`config.mk`:
```
export PLATFORM = ihp-sg13g2
export DESIGN_NAME = prog_seq_counter
export DESIGN_NICKNAME = d
export VERILOG_FILES = /design/src/rtl/prog_seq_counter.sv
export SDC_FILE = /design/constraint.sdc
export NUM_CORES = 1
export LEC_CHECK = 0
export BUFFER_PORTS_ARGS = -buffer_cell sg13g2_buf_2
export CORE_AREA = 18 18 98 101
export CTS_CLUSTER_DIAMETER = 40
export CTS_CLUSTER_SIZE = 7
export DETAILED_ROUTE_END_ITERATION = 8
export DIE_AREA = 0 0 116 119
export PLACE_DENSITY = 0.76
export SYNTH_ARGS = -nofsm -noshare
export SYNTH_HDL_FRONTEND = slang
export SYNTH_SLANG_ARGS = --single-unit
```
`constraint.sdc`:
```
create_clock -name clk -period 1.05 [get_ports clk]
set_clock_uncertainty 0.05 [all_clocks]
set_input_delay 0.105 -clock clk [delete_from_list [all_inputs] [get_ports clk]]
set_output_delay 0.105 -clock clk [all_outputs]
set_load 0.1 [all_outputs]
```
`src/rtl/prog_seq_counter.sv`:
```
// prog_seq_counter: programmable sequence counter.
// Steps through a writable table of DEPTH codes. It can step forward or in
// reverse, and it can wrap or run a single pass. It has start, stop and
// enable control, and it pulses done when the sequence ends.
//
// Optional build macro: PROG_SEQ_COUNTER_PARITY_EN adds a per-entry parity
// store plus the out_par and par_err outputs.
//
// Ports:
//   clk      rising-edge clock
//   rst      synchronous active-high reset
//   en       advance enable (hold when low in RUN)
//   start    (re)start pulse
//   stop     return-to-IDLE pulse (index held)
//   dir      0 = forward, 1 = reverse
//   mode     0 = wrap, 1 = one-shot
//   len      active entry count (0 -> 1, >DEPTH -> DEPTH)
//   wr_en    table write strobe
//   wr_addr  table write index
//   wr_data  table write data
//   out      table[idx] (combinational read of registers)
//   idx      current table index
//   busy     high in RUN
//   done     one-cycle end-of-sequence pulse
//   out_par  even parity of out          (parity build only)
//   par_err  stored parity mismatch      (parity build only)
module prog_seq_counter #(
    parameter int unsigned WIDTH = 3,
    parameter int unsigned DEPTH = 8,
    localparam int unsigned IDX_W = (DEPTH > 1) ? $clog2(DEPTH) : 1
) (
    input  logic             clk,
    input  logic             rst,
    input  logic             en,
    input  logic             start,
    input  logic             stop,
    input  logic             dir,
    input  logic             mode,
    input  logic [IDX_W:0]   len,
    input  logic             wr_en,
    input  logic [IDX_W-1:0] wr_addr,
    input  logic [WIDTH-1:0] wr_data,
    output logic [WIDTH-1:0] out,
    output logic [IDX_W-1:0] idx,
    output logic             busy,
    output logic             done
`ifdef PROG_SEQ_COUNTER_PARITY_EN
    ,
    output logic             out_par,
    output logic             par_err
`endif
);

    localparam int unsigned LEN_W      = IDX_W + 1;
    localparam bit          DEPTH_POW2 = (DEPTH == (32'd1 << IDX_W));

    typedef enum logic [0:0] {
        ST_IDLE = 1'b0,
        ST_RUN  = 1'b1
    } state_t;

    state_t             state_q, state_d;
    logic [IDX_W-1:0]   idx_q, idx_d;
    logic               done_q, done_d;
    logic               busy_q;

    logic [WIDTH-1:0]   tbl [DEPTH];
    logic               wr_ok;

    logic [LEN_W-1:0]   eff_len;
    logic [IDX_W-1:0]   first_idx;
    logic [IDX_W-1:0]   term_idx;
    logic [IDX_W-1:0]   step_idx;
    logic               out_of_range;

    // Addresses beyond DEPTH only exist when DEPTH is not a power of two.
    generate
        if (DEPTH_POW2) begin : g_addr_full
            assign wr_ok = 1'b1;
        end else begin : g_addr_part
            assign wr_ok = (32'(wr_addr) < DEPTH);
        end
    endgenerate

    // Effective length plus first/terminal index, taken from the live len and dir.
    always_comb begin
        if (len == '0) begin
            eff_len = LEN_W'(1);
        end else if (len > LEN_W'(DEPTH)) begin
            eff_len = LEN_W'(DEPTH);
        end else begin
            eff_len = len;
        end
    end

    assign first_idx    = dir ? IDX_W'(eff_len - LEN_W'(1)) : '0;
    assign term_idx     = dir ? '0 : IDX_W'(eff_len - LEN_W'(1));
    assign step_idx     = dir ? (idx_q - IDX_W'(1)) : (idx_q + IDX_W'(1));
    assign out_of_range = ({1'b0, idx_q} >= eff_len);

    // Next state, next index and done pulse. Inside RUN, stop wins over start, and start wins over en.
    always_comb begin
        state_d = state_q;
        idx_d   = idx_q;
        done_d  = 1'b0;
        case (state_q)
            ST_IDLE: begin
                if (start && !stop) begin
                    state_d = ST_RUN;
                    idx_d   = first_idx;
                end
            end
            ST_RUN: begin
                if (stop) begin
                    state_d = ST_IDLE;
                end else if (start) begin
                    idx_d = first_idx;
                end else if (en) begin
                    if (out_of_range) begin
                        // len shrank below idx: resync to the first index without done
                        idx_d = first_idx;
                    end else if (idx_q == term_idx) begin
                        done_d = 1'b1;
                        if (mode) begin
                            state_d = ST_IDLE;
                        end else begin
                            idx_d = first_idx;
                        end
                    end else begin
                        idx_d = step_idx;
                    end
                end
            end
            default: begin
                state_d = ST_IDLE;
            end
        endcase
    end

    // Control state register.
    always_ff @(posedge clk) begin
        if (rst) begin
            state_q <= ST_IDLE;
            idx_q   <= '0;
            done_q  <= 1'b0;
            busy_q  <= 1'b0;
        end else begin
            state_q <= state_d;
            idx_q   <= idx_d;
            done_q  <= done_d;
            busy_q  <= (state_d == ST_RUN);
        end
    end

    // Code table. Reset loads the identity pattern and discards any write in the same cycle.
    always_ff @(posedge clk) begin
        if (rst) begin
            for (int i = 0; i < int'(DEPTH); i++) begin
                tbl[i] <= WIDTH'(i);
            end
        end else if (wr_en && wr_ok) begin
            tbl[wr_addr] <= wr_data;
        end
    end

    assign out  = tbl[idx_q];
    assign idx  = idx_q;
    assign busy = busy_q;
    assign done = done_q;

`ifdef PROG_SEQ_COUNTER_PARITY_EN
    logic tbl_par [DEPTH];

    // Parity store, written alongside the table.
    always_ff @(posedge clk) begin
        if (rst) begin
            for (int i = 0; i < int'(DEPTH); i++) begin
                tbl_par[i] <= ^(WIDTH'(i));
            end
        end else if (wr_en && wr_ok) begin
            tbl_par[wr_addr] <= ^wr_data;
        end
    end

    assign out_par = ^out;
    assign par_err = (tbl_par[idx_q] != ^tbl[idx_q]);
`endif

endmodule

```
[After elaboration in Yosys (flattened, before gate mapping)]
Memory sizes are Yosys's and may differ from the RTL's. A register that Yosys moved wholly into a read port is not among the register bits.
Index checks and enable logic that the tools add are counted.
Widths: inputs -> output; s select.
Cells by class
  reduce and logical (&&, ||, !) cells: 6
  add/subtract/negate cells: 3
  bitwise gates (word level): 2
  muxes and demuxes: 32
  equality and inequality tests: 5
  order comparisons: 2
Operators with widths (number)
  $mux 3: 14
  $mux 1: 14
  $mux 4: 2
  $pmux 3 s2: 1
  $reduce_or 6->1: 1
  $sub 3x1->3 const B: 2
  $ne 5x5->1 const B: 1
  $ge 3x4->1: 1
  $gt 4x4->1 const B: 1
  $logic_not 4->1: 1
  $ne 2x2->1 const B: 2
  $reduce_and 4->1: 1
  $add 3x1->3 const B: 1
  $eq 3x3->1: 1
  $ne 3x3->1 const B: 1
  $reduce_or 3->1: 1
  $not 1->1: 2
  $pmux 1 s2: 1
  $logic_and 1x1->1: 1
  $logic_not 1->1: 1
Word-level totals
  word-level logic and storage cells: 54
  output and inout port bits: 8
  register bits: 5
  input port bits: 18
  memory bits (writable): 24
  memories: 1
Memory list
  tbl: depth 8, bits a word 3, rd ports 1, clocked after Yosys merged registers in 1, wr ports 8, RTL line 67  | logic [WIDTH-1:0] tbl [DEPTH];

[Depth between registers and ports, before layout]
Gate-level depths: netlist (run 1).
  depth in word-level cells: 14
  gate-level depth with buffers: 8
  mapped depth without buffers: 7

[Worst setup path before layout (run 1)]
OpenSTA, ideal clock, no wires.
  kind: register -> register
  start: register idx_q[1] (netlist: idx[1])
  end: register with a tool-made name
  library setup time: 0.134 ns
  required time: 0.866 ns
  period minus slack after synthesis: 1.524 ns
  stages on the path, launching flop included: 8
  arrival: 1.340 ns
  path slack: -0.474 ns
  buffers on the path: 1
  cell sequence: dfrbpq_1 buf_2 and3_1 a221oi_1 and3_2 a21o_2 or4_1 o21ai_1
RTL lines
  from (decl): RTL line 63  | logic [IDX_W-1:0] idx_q, idx_d;
  from (signal assigned): RTL line 149  | idx_q <= idx_d;

==> impl_results.md, run 1 <==
* Run status: finished with violations
* Violations in the final reports: setup timing
* Fin nets at 303
* Pwr dens at 648.3 nW/µm²
* Max_slew headroom at 91.32%
* Input/output buffers at 25
* Maximum number of buffers from clock root to sink at 2
* Fraction of the yosys area taken by sequential cells at between 40% and 50%
* Iter 0 DRT Violations at 96
* Initial standard-cell utilization of the core at 50.66%
* Cell types with the highest counts after synthesis: 32 x sg13g2_dfrbpq_1, 31 x sg13g2_nand2_1, 19 x sg13g2_o21ai_1
* Library cell with the largest summed area after synthesis: sg13g2_dfrbpq_1
* Vias after detailed routing at 1,640
* Horizontal extent of the die at 116 µm
* Class of the most critical hold timing path: in2reg
* Overall power of the completed layout at 0.002734 W
* Pre-antenna DRT Iters at 4
* Fraction of post-synthesis cell area in the top cell type by area at 48.92%
* Part of the total power dissipated in combinational logic at 14.5%
* Clock network fraction of total power at around 25%
* Setup Slack @ Placement at -186.8 ps
* CTS sink cnt at 32
* Reported leakage power at 157.6 nW
* Area Growth Syn to Fin at 31.60%
* Fin area at approximately 4200 µm²
* Transition at the pin with the smallest max-transition slack at 217.7 ps
* Capture point of the critical path: out[1]
* Most common cell in the synthesized netlist: sg13g2_dfrbpq_1
* Endpoint required time on the critical path at 890 ps
* Flop2flop setup slack at -80 ps
* Number of buffers created by CTS at 9
* Boundary pin count at 26
* Final hold viol count at 0
* Aggregate global routing overflow at 0
* Proportion of layout cells with a drive suffix above 1 at between 20% and 30%
* Area of the mapped netlist at 3204 µm²
* RSZ-0062 raised after global routing: true
* Path type of the worst setup path: reg2out
* Count of H-tree levels built during CTS at 3
* Antenna violations before repair at 0
* Worst VDD drop at 0.004194 V
* Post-detailed-placement half-perimeter wirelength at approximately 4800 µm
* Placeable core region at 6325 µm²
* Worst-skew pair later-pin latency at 210 ps
* Diodes inserted at 0
* Average instance area after synthesis at 16.86 µm²
* Number of warning messages in the yosys log at 1
* Minimum period implied by the final worst setup slack at 1177 ps
* Depth of the worst register-to-register path at 7
* Clock Root Buffer: sg13g2_buf_4
* Mapped Cells at 190
* Util after Layout at 66.67%
* Internal power at 0.002201 W
* Total wirelength of the detailed-routed design at 6270 µm
* Weighted congestion at the end of routability-driven global placement at 0.5076
* Max-fanout violation count at 0
* DRC violations left at 0
* Startpoint of the tightest hold check path: en
* Final antenna-violating net count at 0
* Highest clock rate at 849.8 MHz
* Total negative setup slack at -726.3 ps
* Sequential share of power at about three fifths
* Most frequently used flop master after synthesis: sg13g2_dfrbpq_1
* Clock transition time at the flip-flop clock pins of the worst setup and hold paths at 40 ps
* Net Switching at 0.0005328 W
* Number of maximum-capacitance constraint violations at 0
* Worst-path maximum fanout at 6
* Number of global-route vias before repair at approximately 1,600
* Total count of max-transition violations in the final report at 0
* Tapcell count at 0
* Gr usage total at roughly 6.3%
* Sw frac at 19.49%
* Startpoint of the worst-slack reg-to-reg timing path: idx[1]
* First-pass GRT wire length at between 9000 and 10,000 µm
* Synth area leaders: sg13g2_dfrbpq_1 49%, sg13g2_mux4_1 7.1%, sg13g2_nand2_1 7.0%, sg13g2_o21ai_1 5.4%, sg13g2_a21oi_1 5.1%
* Worst setup slack after layout at -126.8 ps
* Type of element capturing the critical path: output port
* Total of flip-flops plus latches after synthesis at 32
* Die outline area at 13,800 µm²
* Area after DPL at about 4000 µm²
* CTS tree: built
* Count of final setup violators at 9
* Largest net degree at the start of global routing at 9
* Distinct cell type count of the synthesized netlist at 31
* Arr. time, crit path at 1020 ps
* DIE HEIGHT at 119 µm
* Drt wl/cell at 21.62 µm
* Via density at 5.655
* Sort of element at the start of the critical path: register
* Fraction of the cycle the final worst path needs at 112.1%
* Number of standard-cell rows in the floorplan at 21
* Number of hold buffers added after CTS at 0
-- per-layer routing --
metal	global-route usage (%)	routed length (µm)
Metal5	0	0
Metal4	0.2459	374
Metal3	9.708	2727
Metal2	16.44	3167
-- kinds of logic after synthesis --
| logic type | Yosys count | share of synthesized area (%) |
|---|---|---|
| and+or+nand+nor | 82 | 21.86 |
| AOI/OAI and AO/OA | 45 | 13.87 |
| DFF | 32 | 48.92 |
| buffers and inverters | 14 | 2.888 |
| muxes | 11 | 9.966 |
| xor gates and xnor gates | 5 | 2.265 |
| other | 1 | 0.2265 |
-- worst max-delay path, stage by stage (launching register included) --
cell and delay [ps]:
sg13g2_dfrbpq_2 190, sg13g2_buf_8 90, sg13g2_mux4_1 260, sg13g2_mux2_2 170
sg13g2_buf_16 100
-- layout make-up --
cell class / instances / area (µm²)
sequential: 32 / 1575
multi-input combinational: 143 / 1560
tie: 32 / 232.2
fill: 313 / 2108
timing repair buffer: 60 / 629.6
inverter: 7 / 38.10
clock buffer: 16 / 181.4
-- flip-flops by register name, summed over array words and instances (netlist names), named ones only --
name	cells
busy	1
done	1
idx	3
tbl	24
-- cells in the final DEF (no fill, tap or decap), drive strengths merged --
master,count
buf,76
tiehi,32
nand2,32
dfrbpq,32
a21oi,20
o21ai,19
nor3,18
nor2,12
inv,7
mux4,6
nor2b,5
nand2b,5
mux2,5
and2,3
xnor2,3
a21o,3
and3,3
a221oi,2
xor2,2
or2,1
a22oi,1
nand3,1
or4,1
and4,1
-- power groups by stage --
stage	clock network [W]	logic, W	registers, W
2_1_floorplan	0	0.000213	0.00169
3_3_place_gp	0	0.000380	0.00167
3_5_place_dp	0	0.000385	0.00167
4_1_cts	0.000698	0.000391	0.00165
5_1_grt	0.000751	0.000424	0.00166
6_report	0.000683	0.000397	0.00165
-- timing repair --
action	CTS	global route
setup buffers	3	0
resized for setup	2	3
pin swaps	3	5
endpoints found under the setup margin	10	11
-- through the flow --
stage               cells  hold WS, ps
floorplan             221        150.6
global placement      272        237.7
detailed placement    272        237.6
CTS                   291        17.93
global route          290        4.254
finish                290        24.53
-- worst min-delay path by stage --
| stage | to | slack (ps) | cells after the start |
|---|---|---|---|
| 2_1_floorplan | tbl[0][0] | 150 | 2 |
| 3_3_place_gp | tbl[6][0] | 240 | 2 |
| 3_5_place_dp | done | 240 | 2 |
| 4_1_cts | done | 20 | 2 |
| 5_1_grt | done | 4 | 2 |
| 6_report | done | 20 | 2 |
Note: power is estimated with default switching activity, not from simulation.
==> inputs of run 2 (changes only) <==
RECOVER_POWER = 100   (was not set)
==> run 2 against run 1 <==
The flow still finishes with violations (setup timing). Count of clock-buffer cells in the layout unchanged. Utilization down 0.29 points. Via count is essentially flat. First-iteration DRC count decreased by 22%. Sequential power about the same.
==> impl_results.md, run 2 (synthesis results as in run 1) <==
* Max-fanout violation count at 0
* Total wirelength of the detailed-routed design at 6252 µm
* Endpoint required time on the critical path at ~890 ps
* Clock transition time at the flip-flop clock pins of the worst setup and hold paths at 40 ps
* Largest stage delay on the critical path at 260 ps
* Worst-path maximum fanout at 6
* Number of global-route vias before repair at 1,574
* Fin nets at approximately 300
* Flop2flop setup slack at -80 ps
* Class of the most critical hold timing path: in2reg
* Post-detailed-placement half-perimeter wirelength at 4761 µm
* Fin area at 4199 µm²
* Type of element capturing the critical path: output port
* Top library cells by usage in the layout, fill and taps aside: 37 x sg13g2_buf_1, 32 x sg13g2_tiehi, 31 x sg13g2_nand2_1
* Run status: finished with violations
* Fraction of the cycle the final worst path needs at 112.6%
* DIE HEIGHT at approximately 120 µm
* Pre-antenna DRT Iters at 4
* Family with the most delay on the worst path: multiplexers
* Most common cell after layout, fill and taps aside: sg13g2_buf_1
* Minimum period implied by the final worst setup slack at roughly 1200 ps
* Drt wl/cell at 21.56 µm
* Final antenna-violating net count at 0
* Highest clock rate at 845.9 MHz
* Buffer and inverter count on the worst path at 2
* First-pass GRT wire length at 9655 µm
* Boundary pin count at 26
* Number of maximum-capacitance constraint violations at 0
* Worst-skew pair later-pin latency at 210 ps
* Die outline area at around 14,000 µm²
* Min-Delay Path Depth at 2
* Worst setup slack after layout at -132.1 ps
* Highest-delay cell along the critical path: sg13g2_mux4_1
* Reported leakage power at 156.8 nW
* Startpoint of the tightest hold check path: en
* Iter 0 DRT Violations at 75
* Proportion of layout cells with a drive suffix above 1 at 18.97%
* Violations in the final reports: setup timing
* Flip-flop count of the largest register after layout at 24
* Max_slew headroom at 83.00%
* Gr usage total at 6.345%
* Final hold viol count at 0
* Vias after detailed routing at 1,641
* Sort of element at the start of the critical path: register
* CTS tree: built
* DRC violations left at 0
* Diodes inserted at 0
* Via density at 5.659
* CTS sink cnt at 32
* Largest register by flop count: tbl
* Arr. time, crit path at 1030 ps
* Endpoint of the worst hold path: done
* Transition at the pin with the smallest max-transition slack at roughly 430 ps
* Input/output buffers at 25
* Path type of the worst setup path: reg2out
* Aggregate global routing overflow at 0
* Setup Slack @ Placement at -186.8 ps
* Number of hold buffers added after CTS at 0
* Pwr dens at approximately 650 nW/µm²
* Wl on Metal2 at 3180 µm
* Startpoint of the worst-slack reg-to-reg timing path: idx[1]
* Largest net degree at the start of global routing at 9
* Ordered list of cells on the worst path: buf_8 -> mux4_1 -> mux2_2 -> buf_16
* Area Growth Syn to Fin at 31.03%
* Number of buffers created by CTS at 9
* Area after DPL at 3999 µm²
* Wire length on Metal3 at 2730 µm
* Initial standard-cell utilization of the core at 50.66%
* Number of standard-cell rows in the floorplan at 21
* Maximum number of buffers from clock root to sink at 2
* Weighted congestion at the end of routability-driven global placement at approximately 0.51
* Count of final setup violators at 9
* Depth of the worst register-to-register path at 7
* Clock Root Buffer: sg13g2_buf_4
* Final hold slack at 23.95 ps
* RSZ-0062 raised after global routing: true
* Antenna violations before repair at 0
* Total count of max-transition violations in the final report at 0
* Horizontal extent of the die at 116 µm
* Placeable core region at 6325 µm²
* Total length of routed Metal4 wires at 340 µm
* Tapcell count at 0
* Worst VDD drop at about 0.0044 V
* Count of H-tree levels built during CTS at 3
## run 2: timing repair
action / CTS / global route
setup buffers: 3 / 0
pin swaps: 3 / 5
setup endpoints to repair: 10 / 11
resized for setup: 2 / 3
## run 2: final cells by class
cell class                 count  area, µm²
fill                         320       2126
sequential                    32       1573
multi-input combinational    143       1560
timing repair buffer          60      613.3
tie                           32      232.2
clock buffer                  16      181.4
inverter                       7      38.10
## run 2: report_power, final
| group | internal [W] | switching [W] |
|---|---|---|
| sequential | 0.00163 | 0.0000211 |
| combinational | 0.000179 | 0.000217 |
| clock | 0.000388 | 0.000298 |
## run 2: worst max-delay path by stage
stage	start	end	slack [ps]	cells after the start
after detailed placement	len[0]	register	-190	8
final	register	out[1]	-130	4
after global routing	register	out[1]	-210	4
after CTS	register	out[1]	-160	4
after floorplan	idx[1]	register	-220	7
after global placement	len[0]	register	-160	8
## run 2: stage by stage
stage / TNS [ps] / cells / total power [W] / util [%]
after floorplan: -1527 / 221 / 0.001907 / -
after global placement: -1188 / 272 / 0.002050 / 63.22
after detailed placement: -1308 / 272 / 0.002056 / 63.22
after CTS: -560.4 / 291 / 0.002742 / 66.61
after global routing: -1601 / 290 / 0.002830 / 66.38
final: -733.7 / 290 / 0.002736 / 66.38
## run 2: metal layers
| layer | GRT usage, % | vias to the layer above | share of wire, % |
|---|---|---|---|
| Metal1 | - | 859 | - |
| Metal2 | 16.44 | 717 | 51 |
| Metal3 | 9.708 | 65 | 44 |
| Metal5 | 0 | - | 0 |
| Metal4 | 0.2459 | 0 | 5.4 |
==> inputs of run 3 (changes only) <==
==> constraint.sdc (replaced) <==
create_clock -name clk -period 1.05 [get_ports clk]
set_clock_uncertainty 0.05 [all_clocks]
set_input_delay 0 -clock clk [delete_from_list [all_inputs] [get_ports clk]]
set_output_delay 0 -clock clk [all_outputs]
set_load 0.1 [all_outputs]
==> run 3 against run 2 <==
Non-clock buffer count is 3 lower. Maximum frequency up 6.1%. Cell area up 0.95%. The run still ends with setup timing unresolved. Highest routed layer unchanged.
==> impl_results.md, run 3 (synthesis results as in run 1) <==
* Highest-delay cell along the critical path: sg13g2_dfrbpq_2
* Vias after detailed routing at 1,540
* Top library cells by usage in the layout, fill and taps aside: 32 x sg13g2_tiehi, 31 x sg13g2_nand2_1, 28 x sg13g2_buf_1
* Total count of max-transition violations in the final report at 0
* Largest stage delay on the critical path at 210 ps
* Ordered list of cells on the worst path: a221oi_1 -> nor3_2 -> nor3_2 -> a21oi_1 -> or4_1 -> o21ai_1
* Area Growth Syn to Fin at 32.28%
* Worst VDD drop at 0.01349 V
* Max_slew headroom at about 83%
* Class of the most critical hold timing path: in2reg
* Util after Layout at 67.01%
* Transition at the pin with the smallest max-transition slack at 420.9 ps
* Reported leakage power at 154.1 nW
* Iter 0 DRT Violations at 62
* Aggregate global routing overflow at 0
* Largest net degree at the start of global routing at 9
* Metal4 Use GR at 0%
* Drt wl/cell at 20.84 µm
* Flip-flop count of the largest register after layout at 24
* Fin area at 4238 µm²
* Post-detailed-placement half-perimeter wirelength at 4593 µm
* Pwr dens at ~640 nW/µm²
* Worst-path maximum fanout at 6
* Endpoint required time on the critical path at 1080 ps
* Final hold viol count at 0
* Count of H-tree levels built during CTS at 3
* RSZ-0062 raised after global routing: true
* Run status: finished with violations
* DRC violations left at 0
* Weighted congestion at the end of routability-driven global placement at approximately 0.51
* Input/output buffers at 25
* Most used cell, CP: sg13g2_nor3_2
* Sort of element at the start of the critical path: register
* Highest clock rate at 897.8 MHz
* Total negative setup slack at -317.4 ps
* Pre-antenna DRT Iters at 4
* Clock transition time at the flip-flop clock pins of the worst setup and hold paths at 40 ps
* Path type of the worst setup path: reg2reg
* Antenna violations before repair at 0
* Part of the total power dissipated in combinational logic at between 10% and 20%
* Number of maximum-capacitance constraint violations at 0
* Metal3 usage at about a tenth
* Final antenna-violating net count at 0
* Violations in the final reports: setup timing
* FILL cells at between 300 and 400
* Most common cell after layout, fill and taps aside: sg13g2_tiehi
* Fin nets at 300
* Minimum period implied by the final worst setup slack at 1114 ps
* Initial standard-cell utilization of the core at about half
* First-pass GRT wire length at 9792 µm
* Number of global-route vias before repair at 1,643
* Boundary pin count at 26
* Placeable core region at 6325 µm²
* Total wirelength of the detailed-routed design at 5980 µm
* Tapcell count at 0
* Clock Root Buffer: sg13g2_buf_4
* Diodes inserted at 0
* Worst setup slack after layout at -63.89 ps
* Internal power at 0.002203 W
* Count of final setup violators at 9
* DIE HEIGHT at between 100 and 150 µm
* Sw frac at 19.39%
* Max-fanout violation count at 0
* Global routing Metal2 resource utilization at between 15 and 20%
* Worst-skew pair later-pin latency at around 220 ps
* Setup Slack @ Placement at -57.85 ps
* Number of standard-cell rows in the floorplan at 21
* Final hold slack at 51.53 ps
* Fraction of the cycle the final worst path needs at 106.1%
* CTS sink cnt at 32
* Proportion of layout cells with a drive suffix above 1 at about a fifth
* CTS tree: built
* Net Switching at 0.0005298 W
* Area after DPL at 3825 µm²
* Layer with the highest usage: Metal2
* Gr usage total at ~6.4%
* Via density at roughly 5.4
* Die outline area at 13,800 µm²
* Horizontal extent of the die at ~120 µm
* Maximum number of buffers from clock root to sink at 2
* Clock network fraction of total power at 25.0%
* Arr. time, crit path at 1140 ps
* Sequential share of power at between 60% and 70%
* Largest register by flop count: tbl
* Type of element capturing the critical path: register
* Number of buffers created by CTS at 9
run 3: repair_timing:
item	CTS	global route
resized for setup	7	9
endpoints found under the setup margin	9	11
setup buffers	1	1
hold endpoints to repair	17	0
hold buffers	6	0
pin swaps	6	10
run 3: layer usage:
layer	up-vias	wire length (µm)
Metal1	851	-
Metal4	0	111
Metal3	17	2572
Metal5	-	0
Metal2	672	3297
run 3: power groups by stage:
stage	combinational [W]	sequential [W]	clock (W)
floorplan	0.000213	0.00169	0
global placement	0.000335	0.00167	0
detailed placement	0.000339	0.00167	0
CTS	0.000374	0.00165	0.000694
global route	0.000424	0.00166	0.000745
finish	0.000393	0.00166	0.000683
run 3: worst max-delay path: cells and delay by family (launching register included):
family          cells  cell delay, ps
compound gates      3             310
flops               1             210
simple gates        3             410
run 3: area by class of cell:
cell class,instances,area (µm²),share of cell area (%)
Clock buffer,16,181.4,4.281
Tie cell,32,232.2,5.479
Inverter,7,38.10,0.8990
Timing Repair Buffer,57,644.1,15.20
Sequential cell,32,1577,37.20
Multi-Input combinational cell,143,1566,36.94
run 3: path summary, 6_finish.rpt:
path / from / end / slack [ps] / cells past startpoint
setup / recovery: idx[1] / idx[0] / -60 / 6
hold / removal: dir / idx[1] / 50 / 4
setup reg to reg: idx[1] / idx[0] / -60 / 6
hold reg to reg: tbl[6][0] / tbl[6][0] / 250 / 2
run 3: metrics by stage:
stage,instances,total power (W)
after floorplan,221,0.001906
after global placement,263,0.002006
after detailed placement,263,0.002010
after CTS,286,0.002722
after global routing,287,0.002828
final,287,0.002733
